$ cat config.mk
export PLATFORM = ihp-sg13g2
export DESIGN_NAME = mc_ctrl_fsm
export DESIGN_NICKNAME = d
export VERILOG_FILES = /design/src/rtl/mc_ctrl_pkg.sv /design/src/rtl/mc_wait_timer.sv /design/src/rtl/mc_ctrl_fsm.sv
export SDC_FILE = /design/constraint.sdc
export NUM_CORES = 1
export LEC_CHECK = 0
export ABC_AREA = 1
export BUFFER_PORTS_ARGS = -buffer_cell sg13g2_buf_4
export CELL_PAD_IN_SITES_DETAIL_PLACEMENT = 1
export CELL_PAD_IN_SITES_GLOBAL_PLACEMENT = 1
export CORE_AREA = 20 20 83 86
export DETAILED_ROUTE_END_ITERATION = 16
export DIE_AREA = 0 0 103 106
export PLACE_DENSITY_LB_ADDON = 0.1
export SLEW_MARGIN = 20
export SYNTH_ARGS = -nofsm -noshare
export SYNTH_HDL_FRONTEND = slang
export SYNTH_SLANG_ARGS = --single-unit
export TNS_END_PERCENT = 5
$ cat constraint.sdc
create_clock -name clk -period 1.4 [get_ports clk]
set_clock_uncertainty 0.15 [all_clocks]
set_input_delay 0.21 -clock clk [delete_from_list [all_inputs] [get_ports clk]]
set_output_delay 0.21 -clock clk [all_outputs]
set_load 0.03 [all_outputs]
$ cat src/rtl/mc_ctrl_pkg.sv
// Shared types for the multi-cycle control unit: state codes and instruction classes.
package mc_ctrl_pkg;

  localparam int unsigned STATE_W = 3;
  localparam int unsigned CLS_W   = 2;

  typedef enum logic [STATE_W-1:0] {
    ST_IDLE   = 3'd0,
    ST_FETCH  = 3'd1,
    ST_DECODE = 3'd2,
    ST_EXEC   = 3'd3,
    ST_MEM    = 3'd4,
    ST_WB     = 3'd5,
    ST_HALT   = 3'd6,
    ST_ERR    = 3'd7
  } state_t;

  typedef enum logic [CLS_W-1:0] {
    CLS_ALU    = 2'b00,
    CLS_LOAD   = 2'b01,
    CLS_STORE  = 2'b10,
    CLS_BRANCH = 2'b11
  } cls_t;

endpackage

$ cat src/rtl/mc_wait_timer.sv
// Counts consecutive memory-stall cycles; expire flags the cycle that would reach MAX.
module mc_wait_timer #(
  parameter int unsigned MAX = 8,
  parameter int unsigned W   = 4
) (
  input  logic clk,
  input  logic rst,
  input  logic clr,
  input  logic inc,
  output logic expire
);

  logic [W-1:0] cnt;

  always_ff @(posedge clk) begin
    if (rst) begin
      cnt <= '0;
    end else if (clr) begin
      cnt <= '0;
    end else if (inc) begin
      cnt <= cnt + W'(1);
    end
  end

  // clr carries mem_rdy, so a handshake in the timeout cycle wins
  assign expire = inc & ~clr & (cnt == W'(MAX - 1));

endmodule

$ cat src/rtl/mc_ctrl_fsm.sv
// Multi-cycle CPU control sequencer with memory handshake, stall timeout and halt at boundaries.
module mc_ctrl_fsm
  import mc_ctrl_pkg::*;
#(
  parameter int unsigned MEM_WAIT_MAX = 8,
  parameter int unsigned CNT_W        = 4
) (
  input  logic             clk,
  input  logic             rst,
  input  logic             safe,
  input  logic [CLS_W-1:0] ins_class,
  input  logic             mem_rdy,
  input  logic             halt_req,
  output logic             write_pc,
  output logic             pc_sel_br,
  output logic             write_ir,
  output logic             write_reg,
  output logic             la,
  output logic             lb,
  output logic             lc,
  output logic             lf,
  output logic             mem_req,
  output logic             mem_we,
  output logic             busy,
  output logic             err,
  output logic [STATE_W-1:0] state_o
);

  state_t state, state_n;
  cls_t   class_q;
  logic   in_mem_phase;
  logic   tmr_clr;
  logic   tmr_inc;
  logic   expire;

  // Counter only runs while waiting in FETCH/MEM; any other state leaves it zeroed for the next entry
  assign in_mem_phase = (state == ST_FETCH) || (state == ST_MEM);
  assign tmr_clr      = mem_rdy | ~in_mem_phase;
  assign tmr_inc      = in_mem_phase & ~mem_rdy;

  mc_wait_timer #(
    .MAX (MEM_WAIT_MAX),
    .W   (CNT_W)
  ) u_wait_timer (
    .clk    (clk),
    .rst    (rst),
    .clr    (tmr_clr),
    .inc    (tmr_inc),
    .expire (expire)
  );

  always_ff @(posedge clk) begin
    if (rst) begin
      state   <= ST_IDLE;
      class_q <= CLS_ALU;
    end else begin
      state <= state_n;
      if (state == ST_DECODE) begin
        class_q <= cls_t'(ins_class);
      end
    end
  end

  // Next-state and strobe decode; strobes are Mealy on the current state and handshake
  always_comb begin
    state_n   = state;
    write_pc  = 1'b0;
    pc_sel_br = 1'b0;
    write_ir  = 1'b0;
    write_reg = 1'b0;
    la        = 1'b0;
    lb        = 1'b0;
    lc        = 1'b0;
    lf        = 1'b0;
    mem_req   = 1'b0;
    mem_we    = 1'b0;
    busy      = 1'b0;
    err       = 1'b0;

    unique case (state)
      ST_IDLE: begin
        state_n = ST_FETCH;
      end
      ST_FETCH: begin
        busy    = 1'b1;
        mem_req = 1'b1;
        if (mem_rdy && safe) begin
          write_ir = 1'b1;
          write_pc = 1'b1;
          state_n  = ST_DECODE;
        end else if (expire) begin
          state_n = ST_ERR;
        end
      end
      ST_DECODE: begin
        busy    = 1'b1;
        la      = 1'b1;
        lb      = 1'b1;
        lc      = 1'b1;
        state_n = ST_EXEC;
      end
      ST_EXEC: begin
        busy = 1'b1;
        unique case (class_q)
          CLS_ALU: begin
            lf      = 1'b1;
            state_n = ST_WB;
          end
          CLS_LOAD, CLS_STORE: begin
            state_n = ST_MEM;
          end
          CLS_BRANCH: begin
            write_pc  = 1'b1;
            pc_sel_br = 1'b1;
            state_n   = halt_req ? ST_HALT : ST_FETCH;
          end
          default: state_n = ST_ERR;
        endcase
      end
      ST_MEM: begin
        busy    = 1'b1;
        mem_req = 1'b1;
        mem_we  = (class_q == CLS_STORE);
        if (mem_rdy) begin
          if (class_q == CLS_LOAD) begin
            state_n = ST_WB;
          end else begin
            state_n = halt_req ? ST_HALT : ST_FETCH;
          end
        end else if (expire) begin
          state_n = ST_ERR;
        end
      end
      ST_WB: begin
        busy      = 1'b1;
        write_reg = 1'b1;
        state_n   = halt_req ? ST_HALT : ST_FETCH;
      end
      ST_HALT: begin
        if (!halt_req) begin
          state_n = ST_FETCH;
        end
      end
      ST_ERR: begin
        err = 1'b1;
      end
      default: state_n = ST_IDLE;
    endcase
  end

  assign state_o = STATE_W'(state);

endmodule
$ cat ihp-sg13g2_excerpts/config.mk
# Excerpt of ihp-sg13g2/config.mk
# A value set with ?= is a default, which the design's own settings replace.
export DONT_USE_CELLS += \
sg13g2_lgcp_1 \
sg13g2_sighold \
sg13g2_slgcp_1 \
sg13g2_dfrbp_2
export MIN_ROUTING_LAYER    ?= Metal2
export MAX_ROUTING_LAYER    ?= Metal5
$ cat ihp-sg13g2_excerpts/tech.lef
# Excerpt of ihp-sg13g2/lef/sg13g2_tech.lef
LAYER Metal2
  TYPE ROUTING ;
  DIRECTION VERTICAL ;
  PITCH 0.48 ;
  WIDTH 0.20 ;
END Metal2
LAYER Metal3
  TYPE ROUTING ;
  DIRECTION HORIZONTAL ;
  PITCH 0.42 ;
  WIDTH 0.20 ;
END Metal3
LAYER Metal4
  TYPE ROUTING ;
  DIRECTION VERTICAL ;
  PITCH 0.48 ;
  WIDTH 0.20 ;
END Metal4
LAYER Metal5
  TYPE ROUTING ;
  DIRECTION HORIZONTAL ;
  PITCH 0.42 ;
  WIDTH 0.20 ;
END Metal5
# Excerpt of ihp-sg13g2/lef/sg13g2_stdcell.lef
SITE CoreSite
  CLASS CORE ;
  SIZE 0.48 BY 3.78 ;
END CoreSite
$ cat ihp-sg13g2_excerpts/setRC.tcl
# Excerpt of ihp-sg13g2/setRC.tcl
# kohm/um and pF/um, for estimates until the routed wires are extracted.
set_layer_rc -layer Metal2 -resistance 2.53519E-03 -capacitance 1.69121E-04
set_layer_rc -layer Metal3 -resistance 1.54329E-03 -capacitance 1.82832E-04
set_layer_rc -layer Metal4 -resistance 6.31424E-04 -capacitance 1.66454E-04
set_layer_rc -layer Metal5 -resistance 6.84051E-04 -capacitance 8.57431E-05
set_wire_rc -signal -resistance 2.07259E-03 -capacitance 1.73072E-04
set_wire_rc -clock -resistance 2.48603E-03 -capacitance 1.44812E-04
$ cat ihp-sg13g2_excerpts/cells.lib
/* An excerpt, not the whole library; the values are those that the flow read. Cells: for some kinds
   of gate, the type with the most total area after synthesis of run 1. It also covers part of the
   worst setup path after layout of run 1. Delay tables are given for some arcs of that path, cut to
   the rows and columns near its slews and loads. The other tables are samples, cut to their first
   index points. Everything else is left out. */
/* ihp-sg13g2/lib/sg13g2_stdcell_typ_1p20V_25C.lib */
library (sg13g2_stdcell_typ_1p20V_25C) {
  delay_model : table_lookup;
  capacitive_load_unit (1,pf);
  leakage_power_unit : "1pW";
  time_unit : "1ns";
  voltage_unit : "1V";
  input_threshold_pct_fall : 50;
  input_threshold_pct_rise : 50;
  nom_temperature : 25;
  nom_voltage : 1.2;
  output_threshold_pct_fall : 50;
  output_threshold_pct_rise : 50;
  slew_lower_threshold_pct_fall : 20;
  slew_lower_threshold_pct_rise : 20;
  slew_upper_threshold_pct_fall : 80;
  slew_upper_threshold_pct_rise : 80;
  operating_conditions (sg13g2_stdcell_typ_1p20V_25C) {
    process : 1;
    temperature : 25;
    voltage : 1.2;
  }
  lu_table_template (TIMING_DELAY_7x7ds1) {
    variable_1 : input_net_transition;
    variable_2 : total_output_net_capacitance;
  }
  power_lut_template (passive_POWER_7x1ds1) {
    variable_1 : input_transition_time;
  }
  cell (sg13g2_a21oi_1) {
    area : 9.072;
    cell_leakage_power : 114.477;
    pin (Y) {
      direction : "output";
      function : "!((A1*A2)+B1)";
    }
    pin (A1) {
      direction : "input";
      capacitance : 0.00301392;
    }
    pin (A2) {
      direction : "input";
      capacitance : 0.00304949;
    }
    pin (B1) {
      direction : "input";
      capacitance : 0.00287829;
    }
  }
  cell (sg13g2_buf_4) {
    area : 14.5152;
    pin (X) {
      direction : "output";
      function : "A";
      timing () {
        related_pin : "A";
        timing_sense : positive_unate;
        timing_type : combinational;
        cell_rise (TIMING_DELAY_7x7ds1) {
          index_1 ("0.0186, 0.0966");
          index_2 ("0.001, 0.0936");
          values ( \
            "0.0708627, 0.146472", \
            "0.112562, 0.189354" \
          );
        }
      }
    }
    pin (A) {
      direction : "input";
      capacitance : 0.00370215;
    }
  }
  cell (sg13g2_dfrbpq_1) {
    area : 48.9888;
    cell_leakage_power : 510.516;
    pin (Q) {
      direction : "output";
      function : "IQ";
    }
    pin (CLK) {
      direction : "input";
      capacitance : 0.00276968;
      internal_power () {
        rise_power (passive_POWER_7x1ds1) {
          index_1 ("0.0186, 0.0966");
          values ( \
            "0.0110468, 0.0106605" \
          );
        }
      }
    }
    pin (D) {
      direction : "input";
      capacitance : 0.00141962;
    }
    pin (RESET_B) {
      direction : "input";
      capacitance : 0.00508666;
    }
    ff (IQ,IQN) {
      clear : "RESET_B'";
      clocked_on : "CLK";
      next_state : "D";
    }
  }
  cell (sg13g2_dfrbpq_2) {
    area : 50.8032;
    pin (Q) {
      direction : "output";
      function : "IQ";
      timing () {
        related_pin : "CLK";
        timing_sense : non_unate;
        timing_type : rising_edge;
        cell_rise (TIMING_DELAY_7x7ds1) {
          index_1 ("0.0186, 0.0966, 0.174");
          index_2 ("0.001, 0.0468, 0.078");
          values ( \
            "0.167479, 0.239245, 0.282804", \
            "0.205028, 0.276785, 0.320311", \
            "0.230715, 0.302456, 0.345941" \
          );
        }
      }
    }
    pin (CLK) {
      direction : "input";
      capacitance : 0.00277906;
    }
    pin (D) {
      direction : "input";
      capacitance : 0.00142328;
    }
    pin (RESET_B) {
      direction : "input";
      capacitance : 0.00513072;
    }
    ff (IQ,IQN) {
      clear : "RESET_B'";
      clocked_on : "CLK";
      next_state : "D";
    }
  }
  cell (sg13g2_inv_1) {
    area : 5.4432;
    cell_leakage_power : 63.0032;
    pin (Y) {
      direction : "output";
      function : "!(A)";
      timing () {
        related_pin : "A";
        timing_sense : negative_unate;
        timing_type : combinational;
        cell_fall (TIMING_DELAY_7x7ds1) {
          index_1 ("0.0186, 0.0966");
          index_2 ("0.001, 0.0234");
          values ( \
            "0.0198838, 0.0721482", \
            "0.0396842, 0.11785" \
          );
        }
      }
    }
    pin (A) {
      direction : "input";
      capacitance : 0.00286745;
    }
  }
  cell (sg13g2_nand2_1) {
    area : 7.2576;
    cell_leakage_power : 81.2456;
    pin (Y) {
      direction : "output";
      function : "!(A*B)";
      timing () {
        related_pin : "A";
        timing_sense : negative_unate;
        timing_type : combinational;
        cell_fall (TIMING_DELAY_7x7ds1) {
          index_1 ("0.0186, 0.0966");
          index_2 ("0.001, 0.0234, 0.039");
          values ( \
            "0.0301493, 0.124142, 0.187883", \
            "0.0529312, 0.165599, 0.230177" \
          );
        }
      }
    }
    pin (A) {
      direction : "input";
      capacitance : 0.00288593;
    }
    pin (B) {
      direction : "input";
      capacitance : 0.00297812;
    }
  }
  cell (sg13g2_nor2_1) {
    area : 7.2576;
    cell_leakage_power : 82.9235;
    pin (Y) {
      direction : "output";
      function : "!(A+B)";
    }
    pin (A) {
      direction : "input";
      capacitance : 0.00304068;
    }
    pin (B) {
      direction : "input";
      capacitance : 0.00291906;
    }
  }
  cell (sg13g2_nor2_2) {
    area : 10.8864;
    pin (Y) {
      direction : "output";
      function : "!(A+B)";
      timing () {
        related_pin : "B";
        timing_sense : negative_unate;
        timing_type : combinational;
        cell_rise (TIMING_DELAY_7x7ds1) {
          index_1 ("0.0186, 0.0966");
          index_2 ("0.001, 0.0234, 0.039");
          values ( \
            "0.0310609, 0.0993172, 0.144975", \
            "0.0515849, 0.133242, 0.179925" \
          );
        }
      }
    }
    pin (A) {
      direction : "input";
      capacitance : 0.00580332;
    }
    pin (B) {
      direction : "input";
      capacitance : 0.00560432;
    }
  }
  cell (sg13g2_or2_1) {
    area : 9.072;
    pin (X) {
      direction : "output";
      function : "(A+B)";
      timing () {
        related_pin : "A";
        timing_sense : positive_unate;
        timing_type : combinational;
        cell_rise (TIMING_DELAY_7x7ds1) {
          index_1 ("0.0186, 0.0966");
          index_2 ("0.001, 0.0234");
          values ( \
            "0.0563667, 0.122341", \
            "0.0935304, 0.160028" \
          );
        }
      }
    }
    pin (A) {
      direction : "input";
      capacitance : 0.00246875;
    }
    pin (B) {
      direction : "input";
      capacitance : 0.00229712;
    }
  }
}
Word-level counts from Yosys, hierarchy flattened
Index checks and enable logic that the tools add are counted.
{"block": "op_classes", "n_addsub": 1, "eq_ne": 12, "muxes": 21, "bitwise_logic": 7, "n_reduce_logical": 10}
{"cell": "$pmux 3 s7", "n": 1}
{"cell": "$mux 3", "n": 6}
{"cell": "$eq 3x3->1 const B", "n": 4}
{"cell": "$mux 1", "n": 12}
{"cell": "$pmux 3 s3", "n": 1}
{"cell": "$reduce_bool 7->1", "n": 1}
{"cell": "$eq 3x2->1 const B", "n": 2}
{"cell": "$reduce_or 2->1", "n": 3}
{"cell": "$reduce_or 5->1", "n": 1}
{"cell": "$add 4x1->4 const B", "n": 1}
{"cell": "$eq 2x2->1 const B", "n": 2}
{"cell": "$eq 4x3->1 const B", "n": 1}
{"cell": "$and 1x1->1", "n": 3}
{"cell": "$eq 3x1->1 const B", "n": 1}
{"cell": "$logic_not 3->1", "n": 1}
{"cell": "$not 1->1", "n": 3}
{"cell": "$eq 2x1->1 const B", "n": 1}
{"cell": "$logic_not 2->1", "n": 1}
{"cell": "$ne 2x2->1 const B", "n": 1}
{"cell": "$pmux 1 s2", "n": 1}
{"cell": "$reduce_and 2->1", "n": 1}
{"cell": "$logic_and 1x1->1", "n": 1}
{"cell": "$logic_or 1x1->1", "n": 1}
{"cell": "$or 1x1->1", "n": 1}
{"block": "word_totals", "reg_bits": 9, "input_bits": 7, "out_inout_bits": 15, "elab_cells": 54}

Depth between registers and ports, before layout
Gate-level depths: netlist of run 1.
{"block": "depth", "word_depth": 10, "mapped_depth": 8, "ltp_nobuf": 8}

Cells and area by module
A second synthesis of run 1 with hierarchy kept.
{"block": "hier_totals", "hier_cells": 100, "area_unflattened_um2": 1222.9}
{"module": "mc_ctrl_fsm", "instances": 1, "cells_each": 78, "area_per_inst_um2": 863.7, "seq_area_each_um2": 244.9}
{"module": "mc_wait_timer", "instances": 1, "cells_each": 22, "area_per_inst_um2": 359.3, "seq_area_each_um2": 196.0}

Least setup slack after synthesis of run 1
No wires, ideal clock.
{"block": "synth_timing", "path_kind": "register -> output", "start": "reg state[1], in the netlist state_o[1]", "end": "out write_pc", "arrival_time_ns": 1.035, "required_time_ns": 1.040, "path_slack_ns": 0.005, "stages_incl_launch_ff": 6, "path_buffers": 0, "cell_sequence": "dfrbpq_1 -> inv_1 -> nor2_2 -> nand2_1 -> nor2_1 -> or2_1"}
{"block": "synth_via", "elab_chain_cells": 2, "word_cells_on_any_way": 3, "classes_between": "eq/ne: 2; mux: 1"}
{"item": "from (decl)", "line": "mc_ctrl_fsm.sv:29", "text": "state_t state, state_n;"}
{"item": "from (signal assigned)", "line": "mc_ctrl_fsm.sv:57", "text": "state <= state_n;"}
{"item": "$eq 3x2->1 or $eq 3x1->1 (tied branches)", "line": "mc_ctrl_fsm.sv:80", "text": "unique case (state)"}
{"item": "$pmux 1 s2 (*)", "line": "mc_ctrl_fsm.sv:80"}
{"item": "to (decl)", "line": "mc_ctrl_fsm.sv:14", "text": "output logic write_pc,"}
Mark *: on every way between the ends. The rest lies on a longest branch, timed or not.

Final worst setup path of run 1
Ends and elaborated chain as after synthesis.

Use of the excerpt's cells after synthesis of run 1
{"cell": "dfrbpq_1", "n": 9, "total_area_um2": 440.9}
{"cell": "nor2_1", "n": 14, "total_area_um2": 101.6}
{"cell": "nand2_1", "n": 13, "total_area_um2": 94.3}
{"cell": "a21oi_1", "n": 9, "total_area_um2": 81.6}
{"cell": "inv_1", "n": 14, "total_area_um2": 76.2}
{"cell": "nor2_2", "n": 3, "total_area_um2": 32.7}
{"cell": "or2_1", "n": 2, "total_area_um2": 18.1}
{"cell": "other types (12)", "n": 31, "total_area_um2": 290.3}
{"cell": "total", "n": 95, "total_area_um2": 1135.8}

Cell delays on the worst setup path of the routed design of run 1
Extracted parasitics: loads include the wires, and delays are computed at the effective capacitance, not at the whole load.
{"block": "layout_launch", "path_kind": "register -> output", "launch_clk_at_ns": 0.1564}
{"cell": "dfrbpq_2", "pins": "CLK -> Q", "edges": "rise -> rise", "wire_delay_in_ns": 0.0000, "input_slew_ns": 0.0542, "load_cap_pF": 0.0347, "arc_delay_ns": 0.2371}
{"cell": "inv_1", "pins": "A -> Y", "edges": "rise -> fall", "wire_delay_in_ns": 0.0004, "input_slew_ns": 0.0809, "load_cap_pF": 0.0118, "arc_delay_ns": 0.0709}
{"cell": "nor2_2", "pins": "B -> Y", "edges": "fall -> rise", "wire_delay_in_ns": 0.0001, "input_slew_ns": 0.0534, "load_cap_pF": 0.0165, "arc_delay_ns": 0.0916}
{"cell": "nand2_1", "pins": "A -> Y", "edges": "rise -> fall", "wire_delay_in_ns": 0.0002, "input_slew_ns": 0.0935, "load_cap_pF": 0.0104, "arc_delay_ns": 0.0987}
{"cell": "nor2_2", "pins": "B -> Y", "edges": "fall -> rise", "wire_delay_in_ns": 0.0001, "input_slew_ns": 0.0792, "load_cap_pF": 0.0121, "arc_delay_ns": 0.0858}
{"cell": "or2_1", "pins": "A -> X", "edges": "rise -> rise", "wire_delay_in_ns": 0.0001, "input_slew_ns": 0.0738, "load_cap_pF": 0.0044, "arc_delay_ns": 0.0928}
{"cell": "buf_4", "pins": "A -> X", "edges": "rise -> rise", "wire_delay_in_ns": 0.0000, "input_slew_ns": 0.0298, "load_cap_pF": 0.0326, "arc_delay_ns": 0.1024}
{"block": "layout_capture", "arrival_time_ns": 0.9371, "required_time_ns": 1.0400, "path_slack_ns": 0.1029}

==> results_dict.tcl, run 1 <==
set metrics [dict create \
    tap_cells 0 \
    antenna_found_initial 0 \
    avgRoutedWirePerCell_um 20.62 \
    portBuffers 21 \
    slew_headroom_pct 92.52 \
    synth.distinct_cells 19 \
    cts.clk_slew.worst_paths_ps 50 \
    startpoint_type "flop" \
    yosys_warnings 1 \
    finalHoldViolations 0 \
    layout-drive-gt1-share_pct 28.13 \
    vdd_ir_drop_max_uv 3947 \
    holdPathEnd "state_o[0]" \
    synth_top_area_share_pct 38.82 \
    tightest_slew_ps 187.5 \
    synth.area.top_cells "dfrbpq_1 (39%), nor2_1 (8.9%), nand2_1 (8.3%), a21oi_1 (7.2%), nand3_1 (7.2%)" \
    viasPerCell 5.156 \
    clk_path_buf_depth 2 \
    use_metal2_pct 10.21 \
    max_clock_freq_mhz 770.9 \
    p_comb_share_pct 19.5 \
    initial_utilization_pct 30.10 \
    cp.required_ps 1040 \
    maxCapViolCount 0 \
    grt_overflow_total 0 \
    slowest_delay_ps 240 \
    clock_latency_ps 160 \
    synth_top_area_cell "dfrbpq_1" \
    pin_count 22 \
    cts.hold.buffers_added 0 \
    use_metal4_pct 0 \
    hold_start "rst" \
    power_frac_seq_pct 63.1 \
    grt_pass1_vias 696 \
    cpMostUsedCell "nor2_2" \
    leakagePower_nw 131.5 \
    metal3_usage_pct 5.300 \
    grt_usage_pct 3.689 \
    slowest_stage "dfrbpq_2" \
    cts-root-buf "buf_2" \
    path_cells "inv_1 -> nor2_2 -> nand2_1 -> nor2_2 -> or2_1 -> buf_4" \
    ys.flop_type "dfrbpq_1" \
    rows 16 \
    finalPower_w 0.0005860 \
    die_y_um 106 \
    reg2reg_depth 7 \
    antenna_left 0 \
    dieWidth_um 103 \
    drc 0 \
    first_pass_iters 3 \
    timing.rr.start "state_o[2]" \
    syn_inst 95 \
    fin_setup_tns_ps 0 \
    fin_crit_sh_pct 92.65 \
    critical_path_class "reg -> out" \
    p_int_w 0.0004513 \
    seq_area_frac_synth_pct 38.82 \
    min_path_cells 2 \
    cts_sinks 9 \
    core_mm2 0.003774 \
    arrival_ps 940 \
    die-area_mm2 0.01092 \
    clockPowerShare_pct 17.4 \
    place_congestion 0.4713 \
    r2r_setup_slack_ps 220 \
    crit_fanout 6 \
    grt_pass1_wl_mm 4.334 \
    setup_viol 0 \
    wl_mm 2.639 \
    drv_fanout 0 \
    worstSetupEndpointType "output port" \
    ys_ff_latch 9 \
    netlist_top_cells_count "inv_1 (14), nor2_1 (14), nand2_1 (13)" \
    vias 660 \
    area_growth_pct 35.94 \
    pwr_density_cell_mw_per_mm2 379.5 \
    grt_max_degree 8 \
    r2r_end "state_o[1]" \
    htree_levels 1 \
    p_switching_w 0.0001346 \
    syn-cell-area_mm2 0.001136 \
    sw_frac_of_total_pct 22.97 \
    post_synth.cell_area_avg_um2 11.96 \
    drt_iter0_drc 20 \
    grt-busiest-layer "Metal2" \
    slew_violations 0 \
    layout.nets 136 \
    status "complete, no violations" \
    antennaDiodeCount 0 \
    min_path_type "in -> reg" \
    rsz0062_at_grt "no" \
    cts_made_buffers 3 \
    fillCellCount 303 \
    dpl.hpwl_mm 2.276 \
    cts_tree "done" \
    period_needed_ps 1297 \
]
-- area by class of cell --
type,instances,area [µm²],area share [%]
inverters,15,88.91,5.758
repair buffers,23,319.3,20.68
multi-input cells,68,593.3,38.43
tie cells,9,65.32,4.230
clock inverters,1,5.443,0.3525
flip-flops and latches,9,444.5,28.79
clock buffers,3,27.22,1.763
-- worst max-delay path by stage --
stage | startpoint | to | slack, ps
CTS | state_o[2] | write_pc | 4
detailed placement | state_o[1] | write_pc | 150
global placement | state_o[1] | write_pc | 150
global route | state_o[1] | write_pc | 20
finish | state_o[1] | write_pc | 100
floorplan | state_o[1] | write_pc | 5
-- per-stage QoR --
stage	worst slack, ps	instance area [µm²]	std cells	hold WS (ps)	util (%)
final	102.9	1544	128	33.49	40.91
after global routing	18.02	1544	128	13.42	40.91
after detailed placement	146.1	1491	123	114.5	39.52
after global placement	147.8	1491	123	111.7	39.52
after floorplan	4.899	1194	103	95.60	-
after CTS	3.978	1526	127	24.62	40.43
-- critical path: cells and delay by family (launching register included) --
| family | cells | cell delay (ps) |
|---|---|---|
| DFF | 1 | 240 |
| and+or+nand+nor | 4 | 370 |
| buffers and inverters | 2 | 170 |
-- kinds of logic after synthesis --
kind of cell,synth area share (%)
XOR/XNOR,1.278
AND/OR/NAND/NOR,39.94
other,0.6390
buffers and inverters,8.946
flip-flops,38.82
AO/OA/AOI/OAI,10.38
-- what timing repair did --
item | CTS | global route
gates resized for setup | 1 | 4
setup buffers | 0 | 1
setup endpoints to repair | 1 | 3
-- per-layer routing --
metal / wire (µm) / vias to the layer above
Metal3: 1099 / 5
Metal5: 0 / -
Metal2: 1532 / 292
Metal1: - / 363
Metal4: 7 / 0
-- sequential cells by signal, indices dropped and copies added (netlist names) --
register,flops
u_wait_timer.cnt,4
class_q,2
state_o,3
-- power groups by stage --
stage | Clock [W] | Sequential [W] | Combinational (W)
final | 0.000102 | 0.000370 | 0.000114
after detailed placement | 0 | 0.000374 | 0.000114
after CTS | 0.000108 | 0.000369 | 0.000115
after global routing | 0.000119 | 0.000370 | 0.000127
after floorplan | 0 | 0.000377 | 0.0000604
after global placement | 0 | 0.000374 | 0.000114
-- cell usage in the layout (no fill, tap or decap) --
master    netlist  layout
tiehi           1       9
a21oi_1         9       9
dfrbpq_2        0       2
nand2_2         3       3
inv_4           1       1
buf_1           2       2
dfrbpq_1        9       7
xor2_1          1       1
nor2_1         14      12
nand2_1        13      13
o21ai_1         4       4
nor3_1          5       5
inv_2           0       1
nor2b_1         2       2
nor2_2          3       5
buf_2           0       3
buf_4           0      21
nand4_1         1       1
or2_1           2       2
nand3_1         9       9
nand2b_1        1       1
inv_1          14      14
and2_1          1       1
Note: power is estimated with default switching activity, not from simulation.
==> run 2: changes to the inputs <==
Settings changed: REMOVE_ABC_BUFFERS from default to 1.
==> results_dict.tcl, run 2 (same netlist as run 1, synthesis figures left out) <==
set metrics [dict create \
    grt_usage_pct 4.036 \
    dieWidth_um 103 \
    slew_violations 0 \
    cts_tree "done" \
    min_path_type "in -> reg" \
    vdd_ir_drop_max_uv 4265 \
    largest_reg_flops 4 \
    slowest_stage "dfrbpq_1" \
    drt_iter0_drc 39 \
    cts-root-buf "buf_2" \
    clk_path_buf_depth 2 \
    finalHoldViolations 0 \
    cpMostUsedCell "nor2_2" \
    p_comb_share_pct 19.7 \
    tightest_slew_ps 181.8 \
    slew_headroom_pct 92.75 \
    first_pass_iters 4 \
    rows 16 \
    fin_crit_sh_pct 93.73 \
    htree_levels 1 \
    drc 0 \
    grt_pass1_wl_mm 4.687 \
    antennaDiodeCount 0 \
    grt_overflow_total 0 \
    leakagePower_nw 131.5 \
    worstSetupEndpointType "output port" \
    top_register "u_wait_timer.cnt" \
    layout_common_cells "buf_4 (21), inv_1 (14), nand2_1 (13), nor2_1 (12)" \
    fin_setup_tns_ps 0 \
    wl_mm 2.868 \
    setup_viol 0 \
    rsz0062_at_grt "no" \
    cp.required_ps 1040 \
    layout.nets 136 \
    cts_made_buffers 3 \
    crit_fanout 7 \
    clock_latency_ps 160 \
    cts_sinks 9 \
    period_needed_ps 1312 \
    p_switching_w 0.0001411 \
    mostFrequentLayoutCell "buf_4" \
    arrival_ps 950 \
    cts.clk_slew.worst_paths_ps 60 \
    clockPowerShare_pct 18.0 \
    p_int_w 0.0004509 \
    portBuffers 21 \
    die-area_mm2 0.01092 \
    dpl.hpwl_mm 2.498 \
    grt_max_degree 8 \
    max_clock_freq_mhz 762.0 \
    die_y_um 106 \
    antenna_found_initial 0 \
    vias 680 \
    grt_pass1_vias 734 \
    path_cells "nor2_2 -> nand2_1 -> nor2_2 -> or2_1 -> buf_4" \
    place_congestion 0.5015 \
    avgRoutedWirePerCell_um 22.41 \
    postLayoutCoreUtil_pct 40.91 \
    antenna_left 0 \
    sw_frac_of_total_pct 23.83 \
    area_growth_pct 35.94 \
    drv_fanout 0 \
    tap_cells 0 \
    maxCapViolCount 0 \
    initial_utilization_pct 30.10 \
    pin_count 22 \
    startpoint_type "flop" \
    pwr_density_cell_mw_per_mm2 383.5 \
    core_mm2 0.003774 \
    power_frac_seq_pct 62.3 \
    viasPerCell 5.313 \
    status "complete, no violations" \
    slowest_delay_ps 270 \
    critical_path_class "reg -> out" \
    layout-drive-gt1-share_pct 28.13 \
    cts.hold.buffers_added 0 \
]
[run 2: per-layer routing]
layer / track usage [%] / wire (µm) / vias to the layer above
Metal5: 0 / 0 / -
Metal4: 0.1839 / 156 / 0
Metal3: 5.003 / 1066 / 12
Metal2: 12.09 / 1645 / 307
Metal1: - / - / 361
[run 2: repair_timing]
item                                    CTS  global route
gates resized for setup                   1             4
endpoints found under the setup margin    1             3
hold endpoints to repair                  0             0
setup buffers                             0             1
[run 2: power by group through the flow]
stage	logic [W]	clock network, W	registers (W)
2_1_floorplan	0.0000595	0	0.000377
3_3_place_gp	0.000116	0	0.000374
3_5_place_dp	0.000116	0	0.000374
4_1_cts	0.000117	0.000112	0.000368
5_1_grt	0.000130	0.000123	0.000369
6_report	0.000117	0.000107	0.000369
[run 2: worst paths after layout]
kind,from,to,slack (ps),depth (start not counted)
max reg2reg,state_o[2],state_o[1],220,7
max,state_o[2],write_pc,90,5
min,rst,state_o[2],30,2
min reg2reg,u_wait_timer.cnt[0],u_wait_timer.cnt[0],130,1
[run 2: through the flow]
stage / power (W) / setup slack [ps] / instance area, µm² / std cells / hold slack (ps)
6_report: 0.0005922 / 87.74 / 1544 / 128 / 29.86
5_1_grt: 0.0006221 / 4.911 / 1544 / 128 / 18.01
4_1_cts: 0.0005961 / 6.448 / 1526 / 127 / 26.31
3_5_place_dp: 0.0004903 / 147.2 / 1491 / 123 / 113.8
3_3_place_gp: 0.0004896 / 130.9 / 1491 / 123 / 116.0
2_1_floorplan: 0.0004364 / -32.95 / 1179 / 101 / 95.60
[run 2: final cells by class]
cell class | count | area (µm²)
inverter | 15 | 88.91
multi-input combinational | 68 | 593.3
clock inverter | 1 | 5.443
fill | 305 | 2230
clock buffer | 3 | 27.22
sequential | 9 | 444.5
timing repair buffer | 23 | 319.3
tie | 9 | 65.32
[run 2: worst max-delay path, delay by kind of cell (launching register included)]
kind                   cells  cell delay (ps)
buffers and inverters      1              100
DFF                        1              270
and+or+nand+nor            4              420
==> run 3: changes to the inputs <==
Settings changed: PLACE_DENSITY from default to 0.64, PLACE_DENSITY_LB_ADDON 0.1 to default.
==> results_dict.tcl, run 3 (same netlist as run 1, synthesis figures left out) <==
set metrics [dict create \
    status "complete, no violations" \
    slowest_delay_ps 240 \
    arrival_ps 970 \
    clk_path_buf_depth 2 \
    vdd_ir_drop_max_uv 2824 \
    wl_mm 2.838 \
    place_congestion 0.4921 \
    core_mm2 0.003774 \
    portBuffers 21 \
    period_needed_ps 1325 \
    dpl.hpwl_mm 2.423 \
    maxCapViolCount 0 \
    area_growth_pct 35.30 \
    layout.nets 134 \
    min_path_cells 2 \
    initial_utilization_pct 30.10 \
    grt_overflow_total 0 \
    die_y_um 106 \
    vias 670 \
    layout_common_cells "buf_4 (21), inv_1 (13), nor2_1 (13), nand2_1 (11)" \
    fin_crit_sh_pct 94.64 \
    metal2_length_mm 1.604 \
    worstSetupEndpointType "output port" \
    slew_headroom_pct 93.05 \
    cts_made_buffers 3 \
    avgRoutedWirePerCell_um 22.52 \
    p_switching_w 0.0001362 \
    postLayoutCoreUtil_pct 40.72 \
    wl_metal3_mm 1.229 \
    fillCellCount 294 \
    cts_tree "done" \
    die-area_mm2 0.01092 \
    grt_pass1_vias 751 \
    cpMostUsedCell "nor2_2" \
    max_clock_freq_mhz 754.7 \
    reg2reg_depth 7 \
    drt_iter0_drc 14 \
    dieWidth_um 103 \
    cts.hold.buffers_added 0 \
    grt_usage_pct 3.882 \
    cp.required_ps 1040 \
    cts.clk_slew.worst_paths_ps 50 \
    critical_path_class "reg -> out" \
    place_ws_ps 67.31 \
    antenna_left 0 \
    p_comb_share_pct 19.7 \
    rows 16 \
    slowest_stage "dfrbpq_2" \
    min_path_type "in -> reg" \
    ctsResizeCount 3 \
    dr_wl_metal4_um 3 \
    layout-drive-gt1-share_pct 30.95 \
    rsz0062_at_grt "no" \
    tightest_slew_ps 174.2 \
    antenna_found_initial 0 \
    drc 0 \
    antennaDiodeCount 0 \
    setup_slack_ps 74.98 \
    clock_latency_ps 160 \
    power_frac_seq_pct 63.2 \
    slew_violations 0 \
    place_inst 122 \
    viasPerCell 5.317 \
    first_pass_iters 2 \
    top_register "u_wait_timer.cnt" \
    path_cells "inv_1 -> nor2_2 -> nand2_2 -> nor2_2 -> or2_1 -> buf_4" \
    finalPower_w 0.0005872 \
    sw_frac_of_total_pct 23.19 \
    largest_reg_flops 4 \
    grt_pass1_wl_mm 4.658 \
    setup_viol 0 \
    cts_setup_buffers 0 \
    drv_fanout 0 \
    pin_count 22 \
    startpoint_type "flop" \
    finalHoldViolations 0 \
    pwr_density_cell_mw_per_mm2 382.1 \
    holdWs_ps 37.86 \
    grt_max_degree 8 \
    htree_levels 1 \
    tap_cells 0 \
    crit_fanout 6 \
    clockPowerShare_pct 17.2 \
    mostFrequentLayoutCell "buf_4" \
    cts-root-buf "buf_2" \
    p_int_w 0.0004509 \
    leakagePower_nw 134.6 \
    cts_sinks 9 \
    finalNonFillerCells 126 \
]
[run 3: cell types whose count changed in the layout (fill, tap and decap cells not counted), sizes merged]
cell  before  now
buf       26   24
[run 3: final cells by class]
type	count	area (µm²)	area share, %
clock buffers	3	27.22	1.771
clock inverters	1	5.443	0.3542
inverters	15	90.72	5.903
multi-input cells	68	596.9	38.84
flip-flops and latches	9	446.3	29.04
tie cells	9	65.32	4.250
repair buffers	21	304.8	19.83
[run 3: routing by layer]
layer | GRT usage, % | vias to the layer above | part of all wire [%]
Metal1 | - | 360 | -
Metal2 | 10.39 | 308 | 57
Metal3 | 5.826 | 2 | 43
Metal4 | 0 | 0 | 0.11
Metal5 | 0 | - | 0
[run 3: final timing paths]
kind                               to           startpoint  slack, ps
setup reg to reg           state_o[1]           state_o[0]        200
setup / recovery             write_pc           state_o[1]         70
hold / removal             state_o[0]                  rst         40
hold reg to reg   u_wait_timer.cnt[0]  u_wait_timer.cnt[0]        130
[run 3: power by group through the flow]
stage	clock network, W	registers [W]	logic, W
after CTS	0.000105	0.000369	0.000117
after detailed placement	0	0.000375	0.000116
after global placement	0	0.000374	0.000114
final	0.000101	0.000371	0.000115
after floorplan	0	0.000377	0.0000595
after global routing	0.000114	0.000372	0.000127
[run 3: metrics by stage]
stage / instance area (µm²) / TNS, ps
2_1_floorplan: 1179 / -32.95
3_3_place_gp: 1484 / 0
3_5_place_dp: 1484 / 0
4_1_cts: 1526 / 0
5_1_grt: 1537 / 0
6_report: 1537 / 0
[run 3: worst max-delay path: cells and delay by family, from the launching register on]
kind	cells	cell delay [ps]
flip-flops	1	240
AND/OR/NAND/NOR	4	400
buffers and inverters	2	180
